--- src/rtl/alu_arbiter.sv ---
// Two-requester round-robin front end for one shared ALU: IDLE grants, EXEC captures, RESP hands back.
// Optional grant statistics counters are enabled by defining ALU_ARB_STATS_EN.
module alu_arbiter #(
  parameter int CNT_W = 16
) (
  input  logic             clk,
  input  logic             rst_n,
  input  logic [1:0]       req_valid,
  output logic [1:0]       req_ready,
  input  logic [4:0]       req_op0,
  input  logic [4:0]       req_op1,
  input  logic [31:0]      req_a0,
  input  logic [31:0]      req_b0,
  input  logic [31:0]      req_a1,
  input  logic [31:0]      req_b1,
  output logic [4:0]       alu_op,
  output logic [31:0]      alu_in1,
  output logic [31:0]      alu_in2,
  input  logic [31:0]      alu_out,
  input  logic             alu_zero,
  output logic [1:0]       rsp_valid,
  input  logic [1:0]       rsp_ready,
  output logic [31:0]      rsp_result,
  output logic             rsp_zero
`ifdef ALU_ARB_STATS_EN
  ,
  output logic [CNT_W-1:0] grant_cnt0,
  output logic [CNT_W-1:0] grant_cnt1
`endif
);

  typedef enum logic [1:0] {
    S_IDLE = 2'd0,
    S_EXEC = 2'd1,
    S_RESP = 2'd2
  } state_t;

  state_t      r_state;
  logic        r_last;
  logic        r_gnt;
  logic [4:0]  r_op;
  logic [31:0] r_a;
  logic [31:0] r_b;
  logic [1:0]  r_rsp_valid;
  logic [31:0] r_rsp_result;
  logic        r_rsp_zero;

  logic        w_win;
  logic [1:0]  w_grant;
  logic        w_rsp_done;

  // On contention the requester that was not granted last wins.
  always_comb begin
    w_win = 1'b0;
    case (req_valid)
      2'b01:   w_win = 1'b0;
      2'b10:   w_win = 1'b1;
      2'b11:   w_win = ~r_last;
      default: w_win = 1'b0;
    endcase
  end

  always_comb begin
    w_grant = 2'b00;
    if (rst_n && (r_state == S_IDLE) && (|req_valid)) begin
      w_grant = w_win ? 2'b10 : 2'b01;
    end
  end

  assign w_rsp_done = (r_state == S_RESP) && rsp_ready[r_gnt];

  always_ff @(posedge clk or negedge rst_n) begin
    if (!rst_n) begin
      r_state      <= S_IDLE;
      r_last       <= 1'b1;
      r_gnt        <= 1'b0;
      r_op         <= '0;
      r_a          <= '0;
      r_b          <= '0;
      r_rsp_valid  <= '0;
      r_rsp_result <= '0;
      r_rsp_zero   <= 1'b0;
    end else begin
      case (r_state)
        S_IDLE: begin
          if (|req_valid) begin
            r_gnt   <= w_win;
            r_last  <= w_win;
            r_op    <= w_win ? req_op1 : req_op0;
            r_a     <= w_win ? req_a1 : req_a0;
            r_b     <= w_win ? req_b1 : req_b0;
            r_state <= S_EXEC;
          end
        end
        S_EXEC: begin
          r_rsp_result <= alu_out;
          r_rsp_zero   <= alu_zero;
          r_rsp_valid  <= r_gnt ? 2'b10 : 2'b01;
          r_state      <= S_RESP;
        end
        S_RESP: begin
          if (w_rsp_done) begin
            r_rsp_valid <= 2'b00;
            r_state     <= S_IDLE;
          end
        end
        default: begin
          r_rsp_valid <= 2'b00;
          r_state     <= S_IDLE;
        end
      endcase
    end
  end

  assign req_ready  = w_grant;
  assign alu_op     = r_op;
  assign alu_in1    = r_a;
  assign alu_in2    = r_b;
  assign rsp_valid  = r_rsp_valid;
  assign rsp_result = r_rsp_result;
  assign rsp_zero   = r_rsp_zero;

`ifdef ALU_ARB_STATS_EN
  logic [CNT_W-1:0] r_grant_cnt [2];

  genvar gi;
  generate
    for (gi = 0; gi < 2; gi++) begin : g_grant_cnt
      // Saturate at all-ones rather than wrap.
      always_ff @(posedge clk or negedge rst_n) begin
        if (!rst_n) begin
          r_grant_cnt[gi] <= '0;
        end else if (w_grant[gi] && (r_grant_cnt[gi] != {CNT_W{1'b1}})) begin
          r_grant_cnt[gi] <= r_grant_cnt[gi] + 1'b1;
        end
      end
    end
  endgenerate

  assign grant_cnt0 = r_grant_cnt[0];
  assign grant_cnt1 = r_grant_cnt[1];
`else
  generate
    if (CNT_W < 1) begin : g_cnt_w_unused
    end
  endgenerate
`endif

endmodule

--- config.mk ---
export PLATFORM = ihp-sg13g2
export DESIGN_NAME = alu_arbiter
export DESIGN_NICKNAME = d
export VERILOG_FILES = /design/src/rtl/alu_arbiter.sv
export SDC_FILE = /design/constraint.sdc
export NUM_CORES = 1
export LEC_CHECK = 0
export BUFFER_PORTS_ARGS = -buffer_cell sg13g2_buf_2
export CORE_MARGIN = 24
export CORE_UTILIZATION = 35
export DETAILED_ROUTE_END_ITERATION = 12
export PLACE_DENSITY_LB_ADDON = 0.08
export SLEW_MARGIN = 15
export SYNTH_ARGS = -nofsm -noshare
export SYNTH_HDL_FRONTEND = slang
export SYNTH_SLANG_ARGS = --single-unit
--- constraint.sdc ---
create_clock -name clk -period 1.3 [get_ports clk]
set_input_delay 0 -clock clk [delete_from_list [all_inputs] [get_ports clk]]
set_output_delay 0 -clock clk [all_outputs]
set_load 0.02 [all_outputs]
==> out/results.tsv, run 1 <==
stage	metric	value	unit
worst_setup_path	timing.critical_path.mode_cell	buf_2	
global_route	gr-usage-all-layers	0.0977	
power	p_leak	0.854	uW
die	pin_count	283	
finish	instances_no_fill	1044	
sta	report.final.slew_viol_count	0	
worst_setup_path	arrival	1.20	ns
routing	detailedRoute.firstPassIterationCount	4	
routing	wl_metal3	14.9	mm
global_route	grt_start_max_net_pins	17	
sta	timing.clock.skew	0.00375	ns
finish	post-route-cell-area	16100	um2
die	die_x_extent	216	um
yosys	yosysWarnings	1	
worst_setup_path	crit_path_max_delay_family	buffers and inverters	
sta	whs	0.0382	ns
sta	final_hold_viol_count	0	
clock_network	tritoncts	built	
die	chipHeight	216	um
global_route	gr-total-overflow	0	
yosys	syn_avg_cell_area	19.3	um2
routing	ant_nets	0	
routing	remaining_routing_drc_violations	0	
worst_setup_path	worst-endpoint-required	1.30	ns
worst_setup_path	path_class	reg -> out	
routing	route.detailed.vias_per_inst	6.00	
sta	tightest_slew	0.267	ns
yosys	post-synth-top-area-cell	dfrbpq_1	
yosys	cell_count_after_synthesis	511	
power	power.ir.vdd_worst	18100	uV
routing	routed_wire_length_per_instance	33.2	um
sta	final.setup.tns	0	ns
die	tap_cells	0	
finish	final_cell_mix	304 x buf_2, 173 x dlygate4sd3_1, 138 x nand4_1	
clock_network	clockBufferDepth	2	
die	initial_utilization	0.362	
global_route	grt_pass1_vias	6556	
clock_network	worst_setup_hold_path_clk_slew	0.03	ns
sta	finalCriticalPeriod	1.20	ns
worst_setup_path	crit_path_start_kind	register	
placement	hpwl	25.9	mm
worst_setup_path	critPathMaxFanout	8	
sta	post-route-period-util	0.925	
routing	dr_total_vias	6266	
global_route	grt_first_pass_wirelength	49.9	mm
power	power.density	1020	nW/um2
hold_path	min_path_type	in -> reg	
die	num_rows	43	
worst_setup_path	path_cells	nor2_2, buf_2, buf_2, and3_1, and2_1, buf_2	
placement	gp_congestion	0.589	
die	core-area	27200	um2
clock_network	clock_tree.root_cell	buf_8	
worst_setup_path	path_buf_inv	3	
finish	layout-drive-gt1-share	0.319	
finish	final_common_cell	buf_2	
placement	dpl.cell_count	849	
placement	area_after_detailed_placement	12500	um2
finish	layout.filler_cells	1364	
worst_setup_path	endpoint_kind	primary output	
sta	fmax	832	MHz
global_route	grt_antenna_before_repair	0	
routing	drt-initial-drc-count	457	
clock_network	cts_buffers	17	
routing	routedLengthmetal2	18.1	mm
sta	maxSlewHeadroom	0.893	
worst_setup_path	worst_path_largest_cell_delay	0.22	ns
yosys	synthDistinctLibCells	21	
sta	rsz0062_at_grt	no	
finish	finalNetCount	1219	
yosys	synth-seq-cells	108	
yosys	ys_seq_area_frac	0.536	
status	status	complete, but fails checks	
yosys	post_synth_instance_area	9870	um2
clock_network	clk-insertion-delay-late	0.30	ns
placement	port_buffers	282	
clock_network	cts.sink_count	108	
yosys	mappedNetlistNets	688	
finish	antennaDiodeCount	0	
worst_setup_path	timing.critical_path.slowest_stage_cell	dfrbpq_1	
sta	fanout_violations	1	
finish	syn2layout_area_growth	63.5	%
sta	setup_violations	0	
power	p_total	16400	uW
status	failed_checks	fanout limit	
yosys	synth_top_area_share	0.536	
routing	routed_wirelength	34.6	mm
die	dieArea	46600	um2
yosys	synth_top_area_cells	dfrbpq_1 54%, nand4_1 15%, nand3_1 6.3%, o21ai_1 6.3%, mux2_1 6.3%	
routing	detailroute.wirelength.metal4	1.68	mm
clock_network	htreeDepth	4	
job	cap_violations	0	
-- layer usage --
metal | GRT usage | vias to the layer above | part of all wire
Metal5 | 0 | - | 0.000029
Metal4 | 0.0110 | 2 | 0.048
Metal3 | 0.147 | 198 | 0.43
Metal2 | 0.245 | 2960 | 0.52
Metal1 | - | 3106 | -
-- synth_stat cells, drive strengths merged --
library cell and n:
nand4 138, dfrbpq 108, buf 69, nand3 69, o21ai 69, mux2 34, a21o 5, nand2b 5
nor2 3, a21oi 2, and2 2, and3 2, nand2 2, inv 1, nor2b 1, or2 1
-- flip-flops by register name, summed over array words and instances (netlist names) --
signal      cells
alu_in1        32
alu_in2        32
alu_op          5
r_gnt           1
r_last          1
r_state         2
rsp_result     32
rsp_valid       2
rsp_zero        1
-- worst register-to-register path, stage by stage, from the launching register on --
cell	delay, ns
dfrbpq_1	0.22
nor2_2	0.10
buf_8	0.11
buf_1	0.08
nand4_1	0.10
dlygate4sd3_1	0.40
nand3_1	0.04
-- kinds of logic after synthesis --
kind of cell    after synthesis  share of synthesized area
simple gates                223                      0.231
compound gates               76                     0.0717
mux                          34                     0.0625
flops                       108                      0.536
buf+inv                      70                     0.0989
-- final cells by class --
class                           count  area, um2  area share
Clock buffer                       17        749      0.0464
Clock inverter                      4       21.8     0.00135
Inverter                            1       5.44    0.000337
Multi-Input combinational cell    333       3600       0.223
Sequential cell                   108       5290       0.328
Timing Repair Buffer              581       6460       0.401
-- where the power goes --
| group | total [uW] | internal (uW) | switching (uW) |
|---|---|---|---|
| Combinational | 6270 | 2840 | 3430 |
| Sequential | 7360 | 6770 | 593 |
| Clock | 2820 | 1850 | 965 |
-- timing repair --
action	4_1_cts	5_1_grt
hold endpoints to repair	102	0
endpoints found under the setup margin	2	5
gates resized for setup	2	4
setup buffers	1	0
pin swaps	1	1
hold buffers	173	0
-- path summary, 6_finish.rpt --
kind	from	end	slack, ns	cells after the start
max	r_state[1]$_DFFE_PN0P_	req_ready[1]	0.1	6
max reg2reg	r_state[1]$_DFFE_PN0P_	alu_op[0]$_DFFE_PN0P_	0.12	6
min reg2reg	rsp_result[29]$_DFFE_PN0P_	rsp_result[29]$_DFFE_PN0P_	0.32	1
min	rsp_ready[1]	rsp_valid[0]$_DFFE_PN0P_	0.04	4
max in group asynchronous	rst_n	rsp_zero$_DFFE_PN0P_	0.85	3
min in group asynchronous	rst_n	alu_in1[11]$_DFFE_PN0P_	0.07	2
-- per-stage QoR --
stage | worst slack, ns | util
after global routing | 0.00461 | 0.593
after CTS | 0.0533 | 0.592
after detailed placement | 0.0850 | 0.459
after global placement | 0.212 | 0.459
final | 0.0978 | 0.593
after floorplan | 0.426 | -
No activity file was read; power rests on OpenSTA's default activity.
==> run 2: changes to the inputs <==
CELL_PAD_IN_SITES_DETAIL_PLACEMENT = 1   (was unset)
CELL_PAD_IN_SITES_GLOBAL_PLACEMENT = 2   (was unset)
CORE_UTILIZATION = 33   (was 35)
SKIP_LAST_GASP = 1   (was unset)
TNS_END_PERCENT = 100   (was unset)
==> run 2 against run 1 <==
Against the previous run: the run still ends with fanout limit unresolved; first-iteration DRC count decreased by 24%; power increased by 0.55%; via count increased by 1.3%; combinational power increased by 1%; final area increased by 0.45%; global-route usage increased by 0.55 points; sequential power about the same; fmax increased by 1.2%; sequential share of layout area decreased by 0.15 points; wire length increased by 9.0%; count of clock-buffer cells in the layout unchanged; final cell count increased by 0.77%; critical path type is now reg -> reg.
==> out/results.tsv, run 2 (synthesis gave the netlist of run 1 again) <==
stage	metric	value	unit	change
status	status	complete, but fails checks		
global_route	grt_first_pass_wirelength	55.6	mm	+11%
finish	final_common_cell	buf_2		
placement	area_after_detailed_placement	12600	um2	+0.58%
worst_setup_path	path_cells	nor2_2, buf_8, buf_2, nand4_1, dlygate4sd3_1, nand3_1		
routing	routedLengthmetal2	19.6	mm	+8.5%
routing	route.detailed.vias_per_inst	6.03		+0.54%
power	p_total	16500	uW	+0.55%
placement	hpwl	28.2	mm	+8.7%
global_route	grt_pass1_vias	7103		+8.3%
sta	rsz0062_at_grt	no		
routing	routed_wirelength	37.8	mm	+9.0%
worst_setup_path	rr_worst_depth	6		unchanged
sta	final.setup.tns	0	ns	unchanged
routing	detailroute.wirelength.metal4	1.20	mm	-29%
routing	topRoutingLayerUsed	Metal5		
worst_setup_path	critPathLaunch	r_state[1]$_DFFE_PN0P_		
finish	instances_no_fill	1052		+0.77%
placement	port_buffers	282		unchanged
die	tap_cells	0		unchanged
worst_setup_path	regToRegSetupSlack	0.11	ns	about the same
worst_setup_path	path_buf_inv	3		unchanged
worst_setup_path	endpoint_kind	register		
sta	fmax	842	MHz	+1.2%
clock_network	cts_buffers	17		unchanged
finish	finalNetCount	1227		+0.66%
sta	report.final.slew_viol_count	0		unchanged
clock_network	cts.sink_count	108		unchanged
worst_setup_path	crit_path_end	alu_in2[5]$_DFFE_PN0P_		
clock_network	worst_setup_hold_path_clk_slew	0.03	ns	about the same
worst_setup_path	path_class	reg -> reg		
finish	final-seq-area	5290	um2	unchanged
worst_setup_path	worst-path-stages	6		unchanged
die	core-area	29400	um2	+7.9%
clock_network	tritoncts	built		
finish	post-route-cell-area	16200	um2	+0.45%
sta	final_hold_viol_count	0		unchanged
worst_setup_path	worst-endpoint-required	1.48	ns	+0.18 ns
worst_setup_path	crit-reg2reg-launch	r_state[1]$_DFFE_PN0P_		
worst_setup_path	crit_path_max_delay_family	buffers and inverters		
finish	layout.filler_cells	1910		+40%
sta	finalCriticalPeriod	1.19	ns	-0.0140 ns
power	power.ir.vdd_worst	12400	uV	-32%
finish	area_of_the_multi_input_gates	3600	um2	unchanged
routing	detailedRoute.firstPassIterationCount	5		+1
routing	ant_nets	0		unchanged
hold_path	min_path_type	in -> reg		
sta	fanout_violations	1		unchanged
placement	gp_congestion	0.625		+6.1%
routing	drt-initial-drc-count	349		-24%
die	die_x_extent	221	um	+2.3%
power	power.density	1020	nW/um2	+0.10%
global_route	gr-usage-all-layers	0.103		+0.00554
sta	timing.clock.skew	0.00310	ns	-0.000649 ns
placement	dpl.cell_count	856		+0.82%
power	p_leak	0.874	uW	+2.3%
clock_network	clock_tree.root_cell	buf_8		
finish	utilization	0.551		-0.0412
global_route	grt_start_max_net_pins	17		unchanged
die	num_rows	45		+4.7%
die	chipHeight	221	um	+2.3%
sta	maxSlewHeadroom	0.893		about the same
worst_setup_path	worst_path_largest_cell_delay	0.40	ns	+0.18 ns
die	initial_utilization	0.336		-0.0267
worst_setup_path	worst_r2r_endpoint	alu_in2[5]$_DFFE_PN0P_		
worst_setup_path	critPathMaxFanout	8		unchanged
routing	dr_total_vias	6348		+1.3%
worst_setup_path	arrival	1.37	ns	+0.17 ns
finish	final_cell_mix	298 x buf_2, 175 x dlygate4sd3_1, 138 x nand4_1		
sta	tightest_slew	0.267	ns	+0.000263 ns
status	failed_checks	fanout limit		
worst_setup_path	crit_path_start_kind	register		
sta	post-route-period-util	0.914		-0.0108
sta	setup_violations	0		unchanged
die	pin_count	283		unchanged
finish	syn2layout_area_growth	64.3	%	
finish	antennaDiodeCount	0		unchanged
finish	layout-drive-gt1-share	0.312		-0.00718
routing	remaining_routing_drc_violations	0		unchanged
routing	routed_wire_length_per_instance	35.9	um	+8.2%
die	dieArea	48800	um2	+4.7%
routing	wl_metal3	16.9	mm	+14%
clock_network	clk-insertion-delay-late	0.30	ns	about the same
global_route	gr-total-overflow	0		unchanged
global_route	grt_antenna_before_repair	0		unchanged
job	cap_violations	0		unchanged
clock_network	htreeDepth	4		unchanged
worst_setup_path	timing.critical_path.slowest_stage_cell	dlygate4sd3_1		
clock_network	clockBufferDepth	2		unchanged
-- run 2: worst min-delay path by stage --
stage,from,end,slack [ns],cells after the start
floorplan,rst_n,alu_in1[0]$_DFFE_PN0P_,0.1,0
global placement,alu_out[29],rsp_result[29]$_DFFE_PN0P_,0.19,2
detailed placement,alu_out[19],rsp_result[19]$_DFFE_PN0P_,0.19,2
CTS,rsp_ready[1],rsp_valid[0]$_DFFE_PN0P_,0.04,4
global route,rsp_ready[1],rsp_valid[0]$_DFFE_PN0P_,0.05,4
finish,rsp_ready[1],rsp_valid[0]$_DFFE_PN0P_,0.06,4
-- run 2: where the power goes --
group          internal (uW)  switching (uW)  total, uW
registers               6770             625       7390
logic                   2800            3530       6330
clock network           1850             965       2820
total                  11400            5120      16500
-- run 2: cell type report --
type                            instances  area share
Sequential cell                       108       0.327
Inverter                                1    0.000336
Clock buffer                           17      0.0462
Multi-Input combinational cell        333       0.222
Clock inverter                          4     0.00134
Timing Repair Buffer                  589       0.403
-- run 2: tightest hold or removal path: stages --
cell,delay (ns)
buf_2,0.05
mux2_1,0.10
nor2_1,0.06
a21o_1,0.12
-- run 2: stage by stage --
| step | setup WS (ns) | hold WS [ns] |
|---|---|---|
| floorplan | 0.426 | 0.0955 |
| CTS | 0.0614 | 0.0396 |
| detailed placement | 0.205 | 0.192 |
| finish | 0.112 | 0.0564 |
| global placement | 0.229 | 0.189 |
| global route | 0.0109 | 0.0469 |
-- run 2: routing by layer --
| layer | global-route usage | up-vias |
|---|---|---|
| Metal4 | 0.00690 | 4 |
| Metal3 | 0.164 | 153 |
| Metal5 | 0 | - |
| Metal1 | - | 3139 |
| Metal2 | 0.252 | 3052 |
-- run 2: repair_timing --
action                     4_1_cts  5_1_grt
gates resized for setup          0        1
setup endpoints to repair        0        1
setup buffers                    0        0
hold buffers                   175        0
hold endpoints to repair       104        0
==> run 3: changes to the inputs <==
CORE_UTILIZATION = 30   (was 33)
clock period = 1.1 ns   (was 1.3 ns; I/O delays follow)
==> run 3 against run 2 <==
Against the previous run: combinational power is 28% higher; flip-flop and latch count stayed put; the flow finishes with violations (fanout limit, setup timing); via count is 1.7% higher; highest routed layer unchanged; clock power is 20% higher; die area is 7.8% higher; final cell count is 1.5% higher; largest cell class unchanged; critical endpoint is now req_ready[1]; count of clock-buffer cells in the layout stayed put; register-to-register slack worse by 0.09 ns.
==> out/results.tsv, run 3 (synthesis gave the netlist of run 1 again) <==
stage	metric	value	unit	change
status	failed_checks	fanout limit, setup timing		
die	chipHeight	229	um	+3.8%
global_route	grt_pass1_vias	7070		-0.46%
routing	detailroute.wirelength.metal4	685	um	-43%
routing	ant_nets	0		unchanged
worst_setup_path	worst-endpoint-required	1.10	ns	-0.38 ns
worst_setup_path	endpoint_kind	primary output		
placement	hpwl	28.4	mm	+0.68%
clock_network	clock_tree.root_cell	buf_8		
sta	final.setup.worst_slack	-0.0206	ns	-0.132 ns
hold_path	min-delay-start	rsp_ready[1]		
worst_setup_path	path_class	reg -> out		
sta	finalCriticalPeriod	1.12	ns	
routing	routed_wirelength	38.6	mm	+2.2%
sta	maxSlewHeadroom	0.921		+0.0280
routing	remaining_routing_drc_violations	0		unchanged
worst_setup_path	path_buf_inv	4		+1
finish	final_common_cell	buf_2		
die	num_rows	47		+4.4%
worst_setup_path	worst_r2r_endpoint	alu_in1[26]$_DFFE_PN0P_		
worst_setup_path	crit_path_start_kind	register		
sta	setup_violations	1		+1
global_route	gr-usage-all-layers	0.0974		-0.00585
finish	instances_no_fill	1068		+1.5%
hold_path	min_path_type	in -> reg		
sta	timing.clock.skew	0.00448	ns	+0.00137 ns
status	status	complete, but fails checks		
finish	syn2layout_area_growth	68.8	%	
clock_network	clk-insertion-delay-late	0.30	ns	about the same
placement	port_buffers	282		unchanged
power	p_leak	1.03	uW	+18%
worst_setup_path	critPathMaxFanout	3		-5
placement	dpl.cell_count	862		+0.70%
hold_path	min_to	r_state[1]$_DFFE_PN0P_		
routing	drt-initial-drc-count	441		+26%
die	dieArea	52600	um2	+7.8%
worst_setup_path	crit_path_max_delay_family	simple AND/OR/NAND/NOR gates		
sta	post-route-period-util	1.02		
sta	report.final.slew_viol_count	0		unchanged
sta	fmax	892	MHz	
global_route	grt_start_max_net_pins	17		unchanged
routing	detailedRoute.firstPassIterationCount	4		-1
clock_network	worst_setup_hold_path_clk_slew	0.03	ns	about the same
routing	route.detailed.vias_per_inst	6.04		+0.16%
die	pin_count	283		unchanged
die	tap_cells	0		unchanged
finish	finalNetCount	1243		+1.3%
worst_setup_path	worst_path_largest_cell_delay	0.18	ns	-0.22 ns
clock_network	htreeDepth	4		unchanged
clock_network	cts.sink_count	108		unchanged
routing	dr_total_vias	6455		+1.7%
routing	routed_wire_length_per_instance	36.1	um	+0.65%
worst_setup_path	arrival	1.12	ns	-0.25 ns
worst_setup_path	rr_worst_depth	7		+1
global_route	grt_first_pass_wirelength	56.7	mm	+1.9%
power	power.density	1220	nW/um2	+19%
die	core-area	32100	um2	+9.4%
clock_network	clockBufferDepth	2		unchanged
finish	post-route-cell-area	16700	um2	+2.8%
global_route	grt_antenna_before_repair	0		unchanged
finish	layout.filler_cells	2084		+9.1%
placement	pre_cts_ws	0.0125	ns	-0.192 ns
power	p_total	20200	uW	+22%
hold_path	hold_crit_depth	4		unchanged
sta	final_hold_viol_count	0		unchanged
routing	routedLengthmetal2	20.7	mm	+5.6%
placement	gp_congestion	0.590		-5.6%
worst_setup_path	path_cells	nor2_2, buf_8, buf_16, buf_16, and3_1, and2_1, buf_8		
clock_network	cts_buffers	17		unchanged
sta	rsz0062_at_grt	yes		
worst_setup_path	timing.critical_path.slowest_stage_cell	dfrbpq_2		
die	initial_utilization	0.307		-0.0288
sta	tightest_slew	0.197	ns	-0.0702 ns
finish	layout-drive-gt1-share	0.347		+0.0356
clock_network	tritoncts	built		
worst_setup_path	crit-reg2reg-launch	r_state[1]$_DFFE_PN0P_		
finish	antennaDiodeCount	0		unchanged
placement	area_after_detailed_placement	12800	um2	+1.5%
power	power.ir.vdd_worst	16600	uV	+34%
finish	final_cell_mix	318 x buf_2, 174 x dlygate4sd3_1, 138 x nand4_1		
worst_setup_path	regToRegSetupSlack	0.02	ns	-0.09 ns
sta	whs	0.0378	ns	-0.0186 ns
global_route	gr-total-overflow	0		unchanged
routing	wl_metal3	17.2	mm	+1.4%
sta	fanout_violations	1		unchanged
die	die_x_extent	229	um	+3.8%
job	cap_violations	0		unchanged
-- run 3: changes by cell type in the layout (fill, tap and decap cells not counted), moves of 2 or more --
cell,change
buf_2,+20
buf_8,+10
buf_16,+2
buf_1,-23
buf_4,+8
-- run 3: final cells by class --
class | instances | area, um2 | area share
Multi-Input combinational cell | 333 | 3610 | 0.216
Clock inverter | 4 | 21.8 | 0.00131
Sequential cell | 108 | 5290 | 0.318
Inverter | 1 | 5.44 | 0.000327
Clock buffer | 17 | 749 | 0.0450
Timing Repair Buffer | 605 | 6980 | 0.419
-- run 3: stage by stage --
step	setup TNS, ns	util
global route	-1.07	0.518
detailed placement	0	0.397
finish	-0.0206	0.518
global placement	0	0.397
CTS	-0.394	0.515
floorplan	0	-
-- run 3: how the worst max path moves through the flow --
stage | startpoint | endpoint | slack, ns | cells past startpoint
3_3_place_gp | r_state[0]$_DFFE_PN0P_ | rsp_result[19]$_DFFE_PN0P_ | 0.07 | 4
2_1_floorplan | r_state[0]$_DFFE_PN0P_ | alu_in1[0]$_DFFE_PN0P_ | 0.23 | 7
6_report | r_state[0]$_DFFE_PN0P_ | req_ready[1] | -0.02 | 7
5_1_grt | r_state[1]$_DFFE_PN0P_ | req_ready[1] | -0.10 | 7
4_1_cts | r_state[1]$_DFFE_PN0P_ | req_ready[1] | -0.04 | 7
3_5_place_dp | r_state[0]$_DFFE_PN0P_ | rsp_result[16]$_DFFE_PN0P_ | 0.01 | 4
-- run 3: routing by layer --
layer / part of all wire / GRT usage
Metal4: 0.018 / 0.00243
Metal2: 0.54 / 0.243
Metal5: 0.00021 / 0
Metal3: 0.45 / 0.154
-- run 3: power by group --
group | internal, uW | total [uW] | switching [uW]
Clock | 2190 | 3390 | 1190
Sequential | 8000 | 8740 | 736
Combinational | 3790 | 8120 | 4340
Total | 14000 | 20200 | 6270
-- run 3: what timing repair did --
item                                   4_1_cts  5_1_grt
endpoints found under the hold margin      106        0
pin swaps                                    1       27
gates resized for setup                     13       23
setup endpoints to repair                    2       71
setup buffers                               11        1
hold buffers                               174        0
-- run 3: tightest hold or removal path, cell delays in order --
cell	delay (ns)
buf_2	0.05
mux2_1	0.08
nor2_1	0.06
a21o_1	0.12
